`src/rtl/m_sequencer.sv`:
```
// m_sequencer: FSM that sequences the RV32M multiply/divide datapath selects.
// Ports: clk/reset; in_valid/in_ready/in_funct3 and the operand flags in_rs1_sign,
// in_rs2_sign, in_rs2_zero (issue side); sub_neg from the datapath; mux_A/B/R/D/Z
// datapath selects; out_valid/out_ready result handshake; out_sel_z (Z vs R holds
// the result); out_negate (consumer negates the result); busy (not IDLE).
module m_sequencer #(
  parameter int MUL_LATENCY  = 1,
  parameter int DIV_STEPS    = 32,
  parameter int MUX_A_LENGTH = 2,
  parameter int MUX_B_LENGTH = 2,
  parameter int MUX_R_LENGTH = 3,
  parameter int MUX_D_LENGTH = 2,
  parameter int MUX_Z_LENGTH = 2
) (
  input  logic                    clk,
  input  logic                    reset,
  input  logic                    in_valid,
  output logic                    in_ready,
  input  logic [2:0]              in_funct3,
  input  logic                    in_rs1_sign,
  input  logic                    in_rs2_sign,
  input  logic                    in_rs2_zero,
  input  logic                    sub_neg,
  output logic [MUX_A_LENGTH-1:0] mux_A,
  output logic [MUX_B_LENGTH-1:0] mux_B,
  output logic [MUX_R_LENGTH-1:0] mux_R,
  output logic [MUX_D_LENGTH-1:0] mux_D,
  output logic [MUX_Z_LENGTH-1:0] mux_Z,
  output logic                    out_valid,
  input  logic                    out_ready,
  output logic                    out_sel_z,
  output logic                    out_negate,
  output logic                    busy
);
  localparam logic [MUX_A_LENGTH-1:0] A_ZERO       = MUX_A_LENGTH'(0);
  localparam logic [MUX_A_LENGTH-1:0] A_R_SIGNED   = MUX_A_LENGTH'(1);
  localparam logic [MUX_A_LENGTH-1:0] A_R_UNSIGNED = MUX_A_LENGTH'(2);
  localparam logic [MUX_B_LENGTH-1:0] B_ZERO       = MUX_B_LENGTH'(0);
  localparam logic [MUX_B_LENGTH-1:0] B_D_SIGNED   = MUX_B_LENGTH'(1);
  localparam logic [MUX_B_LENGTH-1:0] B_D_UNSIGNED = MUX_B_LENGTH'(2);
  localparam logic [MUX_R_LENGTH-1:0] R_KEEP       = MUX_R_LENGTH'(0);
  localparam logic [MUX_R_LENGTH-1:0] R_A          = MUX_R_LENGTH'(1);
  localparam logic [MUX_R_LENGTH-1:0] R_A_NEG      = MUX_R_LENGTH'(2);
  localparam logic [MUX_R_LENGTH-1:0] R_MULT_LOWER = MUX_R_LENGTH'(3);
  localparam logic [MUX_R_LENGTH-1:0] R_SUB_KEEP   = MUX_R_LENGTH'(4);
  localparam logic [MUX_D_LENGTH-1:0] D_KEEP       = MUX_D_LENGTH'(0);
  localparam logic [MUX_D_LENGTH-1:0] D_B          = MUX_D_LENGTH'(1);
  localparam logic [MUX_D_LENGTH-1:0] D_B_NEG      = MUX_D_LENGTH'(2);
  localparam logic [MUX_D_LENGTH-1:0] D_SHR        = MUX_D_LENGTH'(3);
  localparam logic [MUX_Z_LENGTH-1:0] Z_KEEP       = MUX_Z_LENGTH'(0);
  localparam logic [MUX_Z_LENGTH-1:0] Z_ZERO       = MUX_Z_LENGTH'(1);
  localparam logic [MUX_Z_LENGTH-1:0] Z_MULT_UPPER = MUX_Z_LENGTH'(2);
  localparam logic [MUX_Z_LENGTH-1:0] Z_SHL_ADD    = MUX_Z_LENGTH'(3);
  localparam logic [2:0] S_IDLE = 3'd0;
  localparam logic [2:0] S_OPS  = 3'd1;
  localparam logic [2:0] S_WAIT = 3'd2;
  localparam logic [2:0] S_WB   = 3'd3;
  localparam logic [2:0] S_ITER = 3'd4;
  localparam logic [2:0] S_DONE = 3'd5;
  // One counter serves both WAIT and ITER, so size it for the longer of the two.
  localparam int CNT_MAX = (DIV_STEPS > MUL_LATENCY) ? DIV_STEPS : MUL_LATENCY;
  localparam int CW = $clog2(CNT_MAX + 1);
  logic [2:0]    r_state;
  logic [CW-1:0] r_cnt;
  logic          r_a_signed;
  logic          r_b_signed;
  logic          r_sel_z;
  logic          r_negate;
  logic [2:0]    w_next;
  logic          w_accept;
  logic          w_sdiv;
  logic          w_mul_phase;
  logic          w_unused;
  assign w_unused    = sub_neg;
  assign w_accept    = in_valid & (r_state == S_IDLE);
  assign w_sdiv      = in_funct3[2] & ~in_funct3[0];
  // The operand mode stays on mux_A/mux_B through WB so the upper word is signed correctly.
  assign w_mul_phase = (r_state == S_OPS) | (r_state == S_WAIT) | (r_state == S_WB);
  assign in_ready    = r_state == S_IDLE;
  assign busy        = r_state != S_IDLE;
  assign out_valid   = r_state == S_DONE;
  assign out_sel_z   = r_sel_z;
  assign out_negate  = r_negate;
  assign mux_A = w_mul_phase ? (r_a_signed ? A_R_SIGNED : A_R_UNSIGNED) : A_ZERO;
  assign mux_B = w_mul_phase ? (r_b_signed ? B_D_SIGNED : B_D_UNSIGNED) : B_ZERO;
  assign mux_R = w_accept ? ((w_sdiv & in_rs1_sign) ? R_A_NEG : R_A)
               : (r_state == S_WB) ? R_MULT_LOWER
               : (r_state == S_ITER) ? R_SUB_KEEP : R_KEEP;
  assign mux_D = w_accept ? ((w_sdiv & in_rs2_sign) ? D_B_NEG : D_B)
               : (r_state == S_ITER) ? D_SHR : D_KEEP;
  assign mux_Z = w_accept ? Z_ZERO
               : (r_state == S_WB) ? Z_MULT_UPPER
               : (r_state == S_ITER) ? Z_SHL_ADD : Z_KEEP;
  always_comb begin
    w_next = (r_state == S_IDLE) ? (w_accept ? (in_funct3[2] ? S_ITER : S_OPS) : S_IDLE)
           : (r_state == S_OPS)  ? S_WAIT
           : (r_state == S_WAIT) ? ((r_cnt == CW'(MUL_LATENCY - 1)) ? S_WB : S_WAIT)
           : (r_state == S_WB)   ? S_DONE
           : (r_state == S_ITER) ? ((r_cnt == CW'(DIV_STEPS - 1)) ? S_DONE : S_ITER)
           : (r_state == S_DONE) ? (out_ready ? S_IDLE : S_DONE) : S_IDLE;
  end
  always_ff @(posedge clk) begin
    if (reset) begin
      r_state    <= S_IDLE;
      r_cnt      <= '0;
      r_a_signed <= 1'b0;
      r_b_signed <= 1'b0;
      r_sel_z    <= 1'b0;
      r_negate   <= 1'b0;
    end else begin
      r_state <= w_next;
      // Counter clears on every state change so each WAIT/ITER run starts at 0.
      r_cnt   <= ((w_next == r_state) && ((r_state == S_WAIT) || (r_state == S_ITER))) ? r_cnt + CW'(1) : '0;
      if (w_accept) begin
        r_a_signed <= (in_funct3[1:0] != 2'd3);
        r_b_signed <= ~in_funct3[1];
        r_sel_z    <= in_funct3[2] ? ~in_funct3[1] : (in_funct3[1:0] != 2'd0);
        // Divide-by-zero leaves the quotient all-ones and the remainder as the dividend.
        r_negate   <= (in_funct3 == 3'd4) ? ((in_rs1_sign ^ in_rs2_sign) & ~in_rs2_zero)
                    : (in_funct3 == 3'd6) ? in_rs1_sign : 1'b0;
      end
    end
  end
endmodule

```
`config.mk`:
```
export PLATFORM = asap7
export DESIGN_NAME = m_sequencer
export DESIGN_NICKNAME = d
export VERILOG_FILES = /design/src/rtl/m_sequencer.sv
export SDC_FILE = /design/constraint.sdc
export NUM_CORES = 1
export LEC_CHECK = 0
export ABC_AREA = 1
export BUFFER_PORTS_ARGS = -buffer_cell BUFx2_ASAP7_75t_R
export CAP_MARGIN = 20
export CORE_UTILIZATION = 42
export CORNER = BC
export DETAILED_ROUTE_END_ITERATION = 10
export GPL_TIMING_DRIVEN = 0
export PLACE_DENSITY_LB_ADDON = 0.05
export REMOVE_ABC_BUFFERS = 1
export SLEW_MARGIN = 30
export SYNTH_ARGS = -nofsm -noshare
export SYNTH_HDL_FRONTEND = slang
export SYNTH_SLANG_ARGS = --single-unit
```
`constraint.sdc`:
```
# times in ps, capacitances in fF
create_clock -name clk -period 203 [get_ports clk]
set_clock_uncertainty 15 [all_clocks]
set_input_delay 10.15 -clock clk [delete_from_list [all_inputs] [get_ports clk]]
set_output_delay 10.15 -clock clk [all_outputs]
set_load 5 [all_outputs]
```
======== Word level (Yosys, flattened, before mapping) ========
Cells that the tools add are included.
storage, ports and cells
  bits in registers ....................... 13
  output and inout bits ................... 16
cells by class
  add/subtract/negate cells ............... 1
  equal/unequal tests ..................... 10
  mux-type cells .......................... 27
  bitwise operators ....................... 12
  reduce and logical (&&, ||, !) cells .... 7
operator list
  kind                                                              number
  3-bit two-way mux                                                 12
  2-bit two-way mux                                                 10
  3-bit == test (second input constant)                             4
  6-bit by 1-bit adder with 6-bit output (second input constant)    1
  3-bit by 2-bit == test with 1-bit output (second input constant)  2
  6-bit by 5-bit == test with 1-bit output (second input constant)  1
  6-bit logical NOT                                                 1
  1-bit AND                                                         5
  1-bit two-way mux                                                 5
  1-bit NOT                                                         4
  3-bit by 1-bit == test with 1-bit output (second input constant)  1
  3-bit == test                                                     1
  3-bit logical NOT                                                 1
  3-bit nonzero test                                                1
  2-bit inequality test (second input constant)                     1
  1-bit OR                                                          2
  2-bit nonzero test                                                1
  2-bit OR reduction                                                1
  1-bit logical AND                                                 1
  1-bit logical OR                                                  1
  1-bit XOR                                                         1

======== Logic depth before layout (Yosys ltp) ========
Gate-level depths: netlist of run 1.
  depth in word-level cells ............... 11
  mapped depth ............................ 7
  depth with buffers taken out ............ 7

======== Worst setup path after synthesis of run 1 ========
Ideal clock, no wire load.
  kind .................................... register to register
  from .................................... register r_state[1]
  to ...................................... register r_cnt[0]
  setup time .............................. 14.8 ps
  data arrival time ....................... 164.3 ps
  setup slack ............................. 8.9 ps
  stages on the path, launching flop included .. 8
  path buffers ............................ 0
  period minus slack after synthesis ...... 194.1 ps
  path through ............................ DFFHQNx1 NAND2x2 NOR2x2 NAND2x1 NOR2x1 OAI21x1 NAND3x2 NOR2x1
between the ends
  word-level cells in the longest chain between the ends .. 11
ends and longest elaborated chain
  item                                     line  text
  from (decl)                              63    logic [2:0] r_state;
  from (signal assigned)                   111   r_state <= w_next;
  3-bit == test                            100   : (r_state == S_DONE) ? (out_ready ? S_IDLE : S_DONE) : S_IDLE;
  3-bit two-way mux                        100
  3-bit two-way mux                        99    : (r_state == S_ITER) ? ((r_cnt == CW'(DIV_STEPS - 1)) ? S_DONE : S_ITER)
  3-bit two-way mux                        98    : (r_state == S_WB) ? S_DONE
  3-bit two-way mux                        97    : (r_state == S_WAIT) ? ((r_cnt == CW'(MUL_LATENCY - 1)) ? S_WB : S_WAIT)
  3-bit two-way mux                        96    : (r_state == S_OPS) ? S_WAIT
  3-bit two-way mux                        95    w_next = (r_state == S_IDLE) ? (w_accept ? (in_funct3[2] ? S_ITER : S_OPS) : S_IDLE)
  3-bit == test                            113   r_cnt <= ((w_next == r_state) && ((r_state == S_WAIT) || (r_state == S_ITER))) ? r_cnt + CW'(1) : '0;
  1-bit logical AND (*)                    113
  1-bit NOT (no source line) (*)           --
  2-bit OR reduction (no source line) (*)  --
  to (signal assigned)                     113
  to (decl)                                64    logic [CW-1:0] r_cnt;
Every way passes the cells marked *; elsewhere a longest branch is shown, timed or not.
A chain may end at the register's enable or synchronous reset.

======== Worst setup path in the final report of run 1 ========
  from .................................... register r_state[2]
  to ...................................... output mux_D[1]
between the ends
  word-level cells in the longest chain between the ends .. 3
ends and longest elaborated chain
  item                                                       line    text
  3-bit == test / 3-bit logical NOT (equally long branches)  90, 75
  2-bit two-way mux / 1-bit AND (equally long branches)      90, 75
  2-bit two-way mux (*)                                      89      assign mux_D = w_accept ? ((w_sdiv & in_rs2_sign) ? D_B_NEG : D_B)
  to (decl)                                                  27      output logic [MUX_D_LENGTH-1:0] mux_D,
Marked as above.

==> results by stage, run 1 <==
Finish:
- The filler cells instantiated in the layout total 146.
- Measured on the finished design, the core utilization comes to 0.623.
- The total area of multi-input combinational cells is 7.64 sq um.
- From synthesis to final layout, the design area changed by 37.2%.
- Of the cells placed in the final design, the portion with a size suffix greater than 1 is 0.455.
- Excluding fillers, the count of instances in the completed layout stands at 194.
- The repair_antennas step left the layout with diodes totalling 0.
- Registers take 3.83 sq um.
- The final net count is 168.
- The design area is 17.3 sq um.

Synthesis:
- Of the total synthesized cell area, the portion taken by AND, OR, NAND and NOR gates is 0.344.
- A synthesized cell averages 0.115 sq um.
- The compound-gate portion of the synthesized area was 0.212.
- The number of instances in the synthesized netlist is 109.
- The number of distinct library cells after synthesis is 23.
- The library cell with the largest summed area after synthesis is DFFHQNx1.
- Counting flops and latches in the post-synthesis netlist gives 13.
- The xor/xnor cell area share of the yosys netlist is 0.0510.
- The sequential fraction of the synthesis area is 0.301.
- The share of the synthesized area in the top cell type is 0.301.
- The cell area after synthesis is 12.6 sq um.
- The dominant combinational cell family by area after synthesis is simple AND/OR/NAND/NOR gates.
- After synthesis, the cell types taking the most area are DFFHQNx1, AO21x1, NOR2x1, INVx1, AND3x1.
- For this run, the number of Yosys warnings is 1.
- Of the total synthesized cell area, the portion taken by full adders, half adders and majority gates is 0.

Worst setup path:
- The category of the most critical setup path is reg2out.
- Together, buffers and inverters on the worst path number 2.
- The largest stage delay on the critical path is 51 ps.
- The largest fanout of any net on the critical path is 9.
- The worst endpoint required time is 178 ps.
- The slowest stage of the critical path is the DFFHQNx2 cell.
- At the worst endpoint, the arrival time is 170 ps.
- The kind of cell with the highest combined delay along the critical path is flip-flops.
- STA classifies the critical path endpoint as an output port.
- The critical path goes through INVx3 > NOR2x2 > AND2x4 > AO21x1 > BUFx2.
- The worst setup path is launched from a flop.

Flow run:
- The number of violations of the max-capacitance limit is 0.

Global route:
- The via count of the first global-routing pass is 941.
- The pin count of the biggest net entering global routing is 11.
- Global routing finished with a remaining overflow of 0.
- The first global-routing pass estimated 391 um of wire.
- For this run, the total global-route usage over all layers was measured as 0.0519.

Detailed routing:
- The wire length on M3 is 104 um.
- The detailed-routing iteration count for the pre-antenna-repair pass is 1.
- The wire length the detailed router placed on M2 is 93 um.
- In this run the remaining antenna-violating nets after routing total 0.
- After detailed routing, the average wire length per cell comes to 1.16 um.
- Signal routing reaches up to M5.
- Detailed routing placed a total of 20 um of wire on M4.
- The detailed router's first-iteration violation count is 0.
- The vias per cell is 5.30.
- For this block, the routed nets add up to 226 um of wire.
- For this run, design rule violations remaining after detail routing come to 0.
- Across all layers, the routed design uses 1029 vias.

CTS:
- The cell at the root of the clock tree is BUFx2.
- The maximum buffer depth of the clock tree is 2.
- TritonCTS built the clock tree.
- CTS built an H-tree with a depth of 1.
- The number of clock sinks is 13.
- After clock tree synthesis, the clock-pin slew on the worst setup and hold paths is 17 ps.
- The number of CTS-inserted buffers is 3.
- The later pin in the worst-skew pair is clocked with a latency of 30 ps.

Floorplan:
- Pin placement for this block handled 27 I/O pins.
- The cell row count is 19.
- The height of the chip is 7.47 um.
- The initial utilization of the core area, before any placement, comes to 0.454.
- The core region is 27.7 sq um.
- The width of the die is 7.47 um.
- The floorplan step defined a die boundary enclosing 55.8 sq um.

STA:
- The number of pins exceeding their max-slew limit in the final report is 0.
- The time the worst path needs with I/O delays and setup is 195 ps.
- The slew at the pin closest to its max-slew limit is 36.5 ps.
- After layout, the worst setup slack is 8.26 ps.
- The tightest hold path in the finished design has a slack of 1.99 ps.
- In the finished design, the share of the clock period the worst path needs comes to 0.959.
- Derived from the worst setup path, the maximum achievable clock frequency is 5140 MHz.
- The final count of negative-setup-slack endpoints is 0.
- The post-route setup TNS is 0 ps.
- The relative slew slack is 0.886.
- The number of hold violations in the final report is 0.
- Setup repair after global routing left no endpoint under its margin.

Power and ir drop:
- Power comes to 300 uW.
- The maximum vdd drop is 8.13 mV.
- The power density over cell area is 17400 nW/um^2.
- The analysis attributes to cell leakage a power of 10.9 nW.

Placement:
- After detailed placement, the total cell area comes to 15.4 sq um.
- The placer's final routability congestion estimate is 0.484.
- The HPWL after detailed placement is 176 um.
- Prior to clock tree synthesis, the placed netlist has a worst setup slack of 3.16 ps.
- The number of port buffers is 25.
- Including well taps, the total number of placed cells is 170.

Hold path:
- In this run the worst hold path is classified as in2reg.

Status:
- The run finished with clean final reports.
cells by family after synthesis:
| group | after synthesis |
|---|---|
| simple gates | 42 |
| compound gates | 26 |
| buf+inv | 24 |
| flops | 13 |
| xor+xnor | 4 |
power breakdown:
part	leakage, nW	total [mW]	internal, mW	switching [mW]
registers	2.26	0.112	0.106	0.00579
clock network	0.174	0.0568	0.0262	0.0306
logic	8.46	0.132	0.0554	0.0763
path summary, 6_finish.rpt:
check	startpoint	to	slack (ps)	depth (start not counted)
min reg2reg	r_a_signed	r_a_signed	28	1
min	reset	out_sel_z	2	4
max reg2reg	r_state[1]	r_cnt[0]	10	8
max	r_state[2]	mux_D[1]	8	5
cells in the final DEF (no fill, tap or decap), drive strengths merged:
master	n
OR4	1
AND2	5
NOR2	14
OAI21	4
AND3	8
AO21	13
XNOR2	2
NAND3	3
AOI211	1
NAND2	10
AOI21	5
BUF	49
OA21	3
OR2	1
XOR2	2
INV	22
DFFHQN	13
cell type report:
| class | instances | share of cell area |
|---|---|---|
| multi-input cells | 72 | 0.443 |
| flip-flops and latches | 13 | 0.222 |
| clock buffers | 4 | 0.0169 |
| inverters | 22 | 0.0574 |
| well taps | 38 | 0.0642 |
| repair buffers | 45 | 0.197 |
routing by layer:
layer  global-route usage  vias to the layer above
M1                      -                      435
M3                 0.0956                       53
M5                 0.0207                        0
M4                 0.0246                       15
M7                      0                        -
M2                  0.114                      526
M6                      0                        0
flip-flops by register name, indices dropped and copies added (netlist names):
signal / count
r_b_signed: 1
r_state: 3
r_cnt: 6
out_negate: 1
out_sel_z: 1
r_a_signed: 1
what timing repair did:
item                       4_1_cts  5_1_grt
hold endpoints to repair         6        0
pin swaps                        1        1
gates resized for setup          3        0
setup buffers                    5        3
setup endpoints to repair        4        4
hold buffers                    12        0
gates cloned                     0        0
worst min-delay path, delay by kind of cell:
family / cells / cell delay, ps
compound gates: 1 / 8
buf+inv: 3 / 40
cells in the mapped netlist:
master,count
NAND2x1,8
NOR2x1,12
OAI21x1,4
AND2x4,1
AND2x2,4
OR4x1,1
AO21x1,13
INVx1,21
XNOR2x2,2
NAND2x2,2
BUFx3,1
OR2x2,1
OA21x2,3
AOI211x1,1
AND3x1,8
NAND3x2,1
BUFx2,1
INVx3,1
NAND3x1,2
AOI21x1,5
NOR2x2,2
XOR2x2,2
DFFHQNx1,13
No activity file was read; power rests on OpenSTA's default activity.
==> inputs of run 2 (changes only) <==
--- a/config.mk
+++ b/config.mk
@@ -10,6 +10,7 @@
 export CAP_MARGIN = 20
 export CORE_UTILIZATION = 42
 export CORNER = BC
+export CTS_BUF_LIST = BUFx4_ASAP7_75t_R
 export DETAILED_ROUTE_END_ITERATION = 10
 export GPL_TIMING_DRIVEN = 0
 export PLACE_DENSITY_LB_ADDON = 0.05
==> run 2 against run 1 <==
Sequential power barely moved. Highest routed layer unchanged. Die area stayed put. Design area rose by 3.4%. Hold slack improved by 1.3 ps.
==> results by stage, run 2 (same netlist as run 1, synthesis figures left out) <==
Status:
- The flow ran to the end, and the final reports show no timing, DRC or antenna violations.

CTS:
- The H-tree depth reported by CTS is 1 (unchanged).
- The number of clock sinks is 13 (unchanged).
- The clock-pin slew on the worst setup and hold paths is 12 ps (-4 ps).
- The tree is rooted in a BUFx4.
- The TritonCTS clock tree is built.
- The maximum buffer depth of the clock tree is 2 (unchanged).
- The number of CTS-inserted buffers was 3 (unchanged).
- The clock network latency to the later pin of the worst-skew pair is 36 ps (+6 ps).

STA:
- The number of pins exceeding their max-slew limit in the final report is 0 (unchanged).
- The number of hold violations in the final report is 0 (unchanged).
- The final count of negative-setup-slack endpoints was 0 (unchanged).
- The slew at the pin closest to its max-slew limit is 35.8 ps (-0.728 ps).
- The post-route setup TNS is 0 ps (unchanged).
- The relative slew slack is 0.888 (+0.00227).
- The highest clock rate is 5060 MHz (-1.5%).
- The post-route fraction of the period consumed by the critical path is 0.974 (+0.0145).
- Setup repair after global routing left no endpoint under its margin.
- The least setup slack across all paths after layout was 5.32 ps (-2.94 ps).
- The time the worst path needs with I/O delays and setup is 198 ps (+2.94 ps).

Global route:
- The residual overflow from global routing came to 0 (unchanged).
- The pin count of the biggest net entering global routing is 11 (unchanged).
- The M3 usage in global routing is 0.102 (+0.00604).
- The M2 global-route usage came to 0.115 (+0.00137).
- The first-pass GRT wire length was 405 um (+3.6%).
- The M4 track demand over resource in global routing is 0.0261 (+0.00145).
- The via count of the first global-routing pass is 967 (+2.8%).
- The total global-route track usage is 0.0539 (+0.00202).
- The global routing stage identified its most utilized layer as M2.

Placement:
- The placer's final routability congestion estimate is 0.484 (unchanged).
- The number of port buffers is 25 (unchanged).
- The estimated wirelength of the detail-placed design is 176 um (unchanged).
- The worst slack at placement was 3.16 ps (unchanged).

Detailed routing:
- The post-route antenna net violation count is 0 (unchanged).
- The vias per cell is 5.09 (-4.0%).
- The final routed wire length divided by cell count was 1.17 um (+0.43%).
- The total wire length after detailed routing is 234 um (+3.5%).
- The detailed router's first-iteration violation count is 1 (+1).
- The remaining routing DRC violations is 0 (unchanged).
- The overall via count from detail_route is 1018 (-1.1%).
- The detailed-routing iteration count for the pre-antenna-repair pass is 2 (+1).

Worst setup path:
- The critical path is of the reg2out type.
- The worst endpoint required time is 178 ps (about the same).
- STA classifies the critical path startpoint as a flop.
- The worst setup path is captured at an output port.
- The largest fanout of any net on the critical path is 6 (-3).
- The arrival time of data at the critical path endpoint is 173 ps (+3 ps).

Floorplan:
- The count of pins on the block boundary is 27 (unchanged).
- The width of the die was 7.47 um (unchanged).
- The overall die area came to 55.8 sq um (unchanged).
- The placeable core area is 27.7 sq um (unchanged).
- The height of the chip came to 7.47 um (unchanged).
- The starting density of the core came to 0.454 (unchanged).
- The cell row count was 19 (unchanged).

Finish:
- The final net count is 174 (+3.6%).
- The top cell types in the final layout, fill and taps aside, are BUFx2, INVx1, AO21x1.
- The storage element area is 3.83 sq um (unchanged).
- The number of flip-flops in the largest register is 6 (unchanged).
- In the final layout, the registers with the most flip-flops are r_cnt: 6 flops, r_state: 3 flops.
- The most common library cell in the layout ignoring fill and taps is BUFx2.
- From synthesis to final layout, the design area changed by 41.8%.
- The register containing the most flip-flops in the final layout is r_cnt.
- The fraction of layout instances using a drive strength above 1 is 0.475 (+0.0202).
- The antenna diode instance count is 0 (unchanged).
- The total area of multi-input combinational cells was 7.64 sq um (unchanged).
- The number of filler instances in the final layout is 148 (+1.4%).

Flow run:
- The number of violations of the max-capacitance limit is 0 (unchanged).

Hold path:
- The path class of the tightest hold or removal check is in2reg.

Power and ir drop:
- The maximum vdd drop is 9.15 mV (+13%).
- The reported leakage power is 11.4 nW (+4.9%).
- The power density over cell area is 18400 nW/um^2 (+5.9%).
## run 2: cell types whose count changed in the layout (fill, tap and decap cells not counted), sizes merged
cell / delta
BUF: +6
## run 2: timing repair
| item | in CTS | in global routing |
|---|---|---|
| hold buffers | 16 | 0 |
| endpoints found under the setup margin | 4 | 4 |
| endpoints found under the hold margin | 6 | 0 |
| resized for setup | 3 | 0 |
| pin swaps | 1 | 3 |
| setup buffers | 6 | 4 |
| gates cloned | 0 | 0 |
## run 2: per-layer routing
metal,wire (um),share of wire
M6,0,0
M2,94,0.40
M7,0,0
M3,106,0.45
M4,22,0.094
M5,11,0.047
## run 2: metrics by stage
stage                     hold WS, ps  std cells  power [mW]  cell area, sq um   util
after global routing             4.40        200       0.338              17.8  0.644
after CTS                        2.93        196       0.322              17.5  0.632
after detailed placement         10.2        170       0.230              15.4  0.554
after global placement           10.5        170       0.229              15.4  0.554
after floorplan                 -10.1        107       0.201              12.4      -
final                            3.26        200       0.328              17.8  0.644
## run 2: cell type report
class                           instances  share of cell area
Inverter                               22              0.0556
Sequential cell                        13               0.215
Tap cell                               38              0.0621
Clock buffer                            4              0.0229
Multi-Input combinational cell         72               0.428
Timing Repair Buffer                   51               0.217
## run 2: path summary, 6_finish.rpt
path                            startpoint    endpoint  slack, ps  depth (start not counted)
worst max-delay path            r_state[1]    mux_D[1]          5                          5
worst min-delay path                 reset  r_state[1]          3                          5
worst max register to register  r_state[1]    r_cnt[0]         11                          8
worst min register to register    r_cnt[0]    r_cnt[0]         31                          2
## run 2: power by group
| part | total [mW] | internal (mW) | switching [mW] | leakage (nW) |
|---|---|---|---|---|
| clock network | 0.0780 | 0.0469 | 0.0311 | 0.304 |
| registers | 0.112 | 0.106 | 0.00548 | 2.26 |
| logic | 0.139 | 0.0606 | 0.0781 | 8.86 |
## run 2: worst max-delay path: stages (launching register included)
cell      delay, ps
DFFHQNx2         48
NAND2x2          14
BUFx3            20
NOR2x2           15
AO21x1           18
BUFx2            19
==> inputs of run 3 (changes only) <==
--- a/config.mk
+++ b/config.mk
@@ -8,11 +8,13 @@
 export ABC_AREA = 1
 export BUFFER_PORTS_ARGS = -buffer_cell BUFx2_ASAP7_75t_R
 export CAP_MARGIN = 20
+export CORE_MARGIN = 2
 export CORE_UTILIZATION = 42
 export CORNER = BC
 export CTS_BUF_LIST = BUFx4_ASAP7_75t_R
 export DETAILED_ROUTE_END_ITERATION = 10
 export GPL_TIMING_DRIVEN = 0
+export MAX_ROUTING_LAYER = M5
 export PLACE_DENSITY_LB_ADDON = 0.05
 export REMOVE_ABC_BUFFERS = 1
 export SLEW_MARGIN = 30
==> run 3 against run 2 <==
Global-route usage shrank 0.58 points. Critical path depth is the same. Fmax grew 0.15%. Non-clock buffer count shrank 4. Critical path type unchanged. Largest power group unchanged. Highest routed layer unchanged.
==> results by stage, run 3 (same netlist as run 1, synthesis figures left out) <==
Finish:
- The antenna diode instance count is 0 (unchanged).
- The number of flip-flops in the largest register is 6 (unchanged).
- The fraction of layout instances using a drive strength above 1 came to 0.462 (-0.0133).
- The final net count is 170 (-2.3%).
- The most common library cell in the layout ignoring fill and taps is BUFx2.
- The layout overhead on the synthesized area is 39.2%.
- In the final layout, the registers with the most flip-flops are r_cnt: 6 flops, r_state: 3 flops.
- Leaving out fill and tap cells, the most frequent cells in the layout are BUFx2, INVx1, AO21x1.
- The register with the most flip-flops in the final layout is r_cnt.

Hold path:
- The min-delay analysis places its worst path in the category in2reg.
- For hold timing, the worst endpoint is out_negate.
- The number of cells on the worst hold path was 6 (+1).
- The launch instance of the worst min-delay path is in_rs2_zero.

Placement:
- The estimated wirelength of the detail-placed design is 205 um (+17%).
- The number of port buffers is 25 (unchanged).
- The placer's final routability congestion estimate is 0.570 (+18%).
- The worst slack at placement came to 2.67 ps (-0.494 ps).

Worst setup path:
- The largest fanout of any net on the critical path is 6 (unchanged).
- The logic depth of the worst register-to-register path is 8 (unchanged).
- The worst register-to-register path ends at r_cnt[0].
- The arrival time of data at the critical path endpoint is 172 ps (about the same).
- The category of the most critical setup path is reg2out.
- The worst reg-to-reg setup slack came to 11 ps (about the same).
- STA classifies the critical path startpoint as a flop.
- Among all stages on the critical path, the largest delay is contributed by DFFHQNx2.
- The largest stage delay on the critical path is 48 ps (about the same).
- The worst endpoint required time is 178 ps (about the same).
- STA classifies the critical path endpoint as an output port.
- The startpoint of the worst register-to-register path is r_state[1].
- The signal on the critical path passes through NAND2x2 > BUFx4f > NOR2x2 > AO21x1 > BUFx2.

CTS:
- TritonCTS built the clock tree.
- The number of CTS-inserted buffers is 3 (unchanged).
- The clock network latency to the later pin of the worst-skew pair is 36 ps (about the same).
- The cell at the root of the clock tree is BUFx4.
- The clock-pin slew on the worst setup and hold paths came to 13 ps (about the same).
- The maximum buffer depth of the clock tree is 2 (unchanged).
- The number of clock sinks is 13 (unchanged).
- The H-tree depth reported by CTS is 1 (unchanged).

Floorplan:
- The overall die area is 89.7 sq um (+61%).
- The cell row count is 19 (unchanged).
- The starting density of the core was 0.454 (unchanged).
- The count of pins on the block boundary was 27 (unchanged).
- The width of the die is 9.47 um (+27%).
- The height of the chip is 9.47 um (+27%).
- The placeable core area is 27.7 sq um (unchanged).

Detailed routing:
- The vias per cell is 5.12 (+0.54%).
- The total wire length after detailed routing is 261 um (+12%).
- The M4 wirelength from detailed routing is 33 um (+50%).
- The detailed router's first-iteration violation count came to 22 (+21).
- The wire length on M3 was 118 um (+11%).
- The overall via count from detail_route was 1003 (-1.5%).
- The post-route antenna net violation count is 0 (unchanged).
- The remaining routing DRC violations is 0 (unchanged).
- The detailed-routing iteration count for the pre-antenna-repair pass is 2 (unchanged).
- The wire length the detailed router placed on M2 is 98 um (+4.3%).
- The final routed wire length divided by cell count came to 1.33 um (+14%).

STA:
- Setup repair after global routing left no endpoint under its margin.
- The highest clock rate is 5070 MHz (+0.15%).
- The time the worst path needs with I/O delays and setup is 197 ps (-0.298 ps).
- The final count of negative-setup-slack endpoints is 0 (unchanged).
- The post-route fraction of the period consumed by the critical path came to 0.972 (-0.00147).
- The number of hold violations in the final report was 0 (unchanged).
- The post-route setup TNS is 0 ps (unchanged).
- The least setup slack across all paths after layout is 5.62 ps (+0.298 ps).
- The number of pins exceeding their max-slew limit in the final report was 0 (unchanged).
- The relative slew slack is 0.889 (+0.000890).
- The slew at the pin closest to its max-slew limit is 35.5 ps (-0.285 ps).

Power and ir drop:
- The reported leakage power is 11.1 nW (-3.2%).
- The power density over cell area was 18400 nW/um^2 (-0.13%).
- The maximum vdd drop came to 9.19 mV (+0.40%).

Global route:
- The M3 usage in global routing is 0.0724 (-0.0292).
- The via count of the first global-routing pass is 1016 (+5.1%).
- The pin count of the biggest net entering global routing is 8 (-3).
- The M4 track demand over resource in global routing came to 0.0283 (+0.00218).
- The total global-route track usage is 0.0482 (-0.00575).
- The M2 global-route usage came to 0.0689 (-0.0464).
- The first-pass GRT wire length was 431 um (+6.4%).
- After global routing, the most crowded layer is M3.
- The residual overflow from global routing is 0 (unchanged).

Status:
- The run finished with clean final reports.

Flow run:
- The number of violations of the max-capacitance limit came to 0 (unchanged).
## run 3: cell types whose count changed in the layout (fill, tap and decap cells not counted)
cell    change
BUFx2       +1
BUFx3       -6
BUFx4f      +1
## run 3: repair_timing
action | CTS | global route
setup endpoints to repair | 5 | 4
hold buffers | 17 | 0
pin swaps | 2 | 2
endpoints found under the hold margin | 6 | 0
resized for setup | 3 | 1
setup buffers | 5 | 0
## run 3: per-stage QoR
step / utilization / hold WS, ps / cells / instance area (sq um) / total power, mW
after CTS: 0.631 / 4.13 / 196 / 17.5 / 0.323
final: 0.632 / 5.44 / 196 / 17.5 / 0.322
after floorplan: - / -10.1 / 107 / 12.4 / 0.201
after detailed placement: 0.554 / 10.8 / 170 / 15.4 / 0.231
after global routing: 0.632 / 6.81 / 196 / 17.5 / 0.332
after global placement: 0.554 / 10.5 / 170 / 15.4 / 0.230
## run 3: metal layers
metal,up-vias,part of all wire
M5,0,0.038
M7,-,0
M1,439,-
M2,508,0.38
M6,0,0
M3,41,0.45
M4,15,0.13
## run 3: area by class of cell
class,count,area (sq um)
Timing Repair Buffer,47,3.53
Clock buffer,4,0.408
Inverter,22,0.991
Multi-Input combinational cell,72,7.64
Sequential cell,13,3.83
Fill cell,181,10.2
Tap cell,38,1.11
## run 3: worst max path at each step
| stage | slack, ps | startpoint | cells past startpoint | end |
|---|---|---|---|---|
| CTS | 4 | r_state[1] | 5 | mux_D[1] |
| global route | 0.6 | r_state[1] | 5 | mux_D[1] |
| detailed placement | 3 | r_state[0] | 7 | r_cnt[0] |
| global placement | 5 | r_state[1] | 7 | r_cnt[1] |
| finish | 6 | r_state[1] | 5 | mux_D[1] |
| floorplan | 7 | r_state[1] | 7 | r_cnt[0] |
## run 3: power by group
| group | total, mW | internal (mW) | leakage [nW] | switching (mW) |
|---|---|---|---|---|
| combinational | 0.132 | 0.0545 | 8.49 | 0.0772 |
| sequential | 0.112 | 0.106 | 2.26 | 0.00570 |
| clock | 0.0781 | 0.0469 | 0.304 | 0.0313 |
## run 3: critical path: cells and delay by family, from the launching register on
kind / cells / cell delay (ps)
flip-flops: 1 / 48
AO/OA/AOI/OAI: 1 / 18
AND/OR/NAND/NOR: 2 / 29
buffers and inverters: 2 / 37
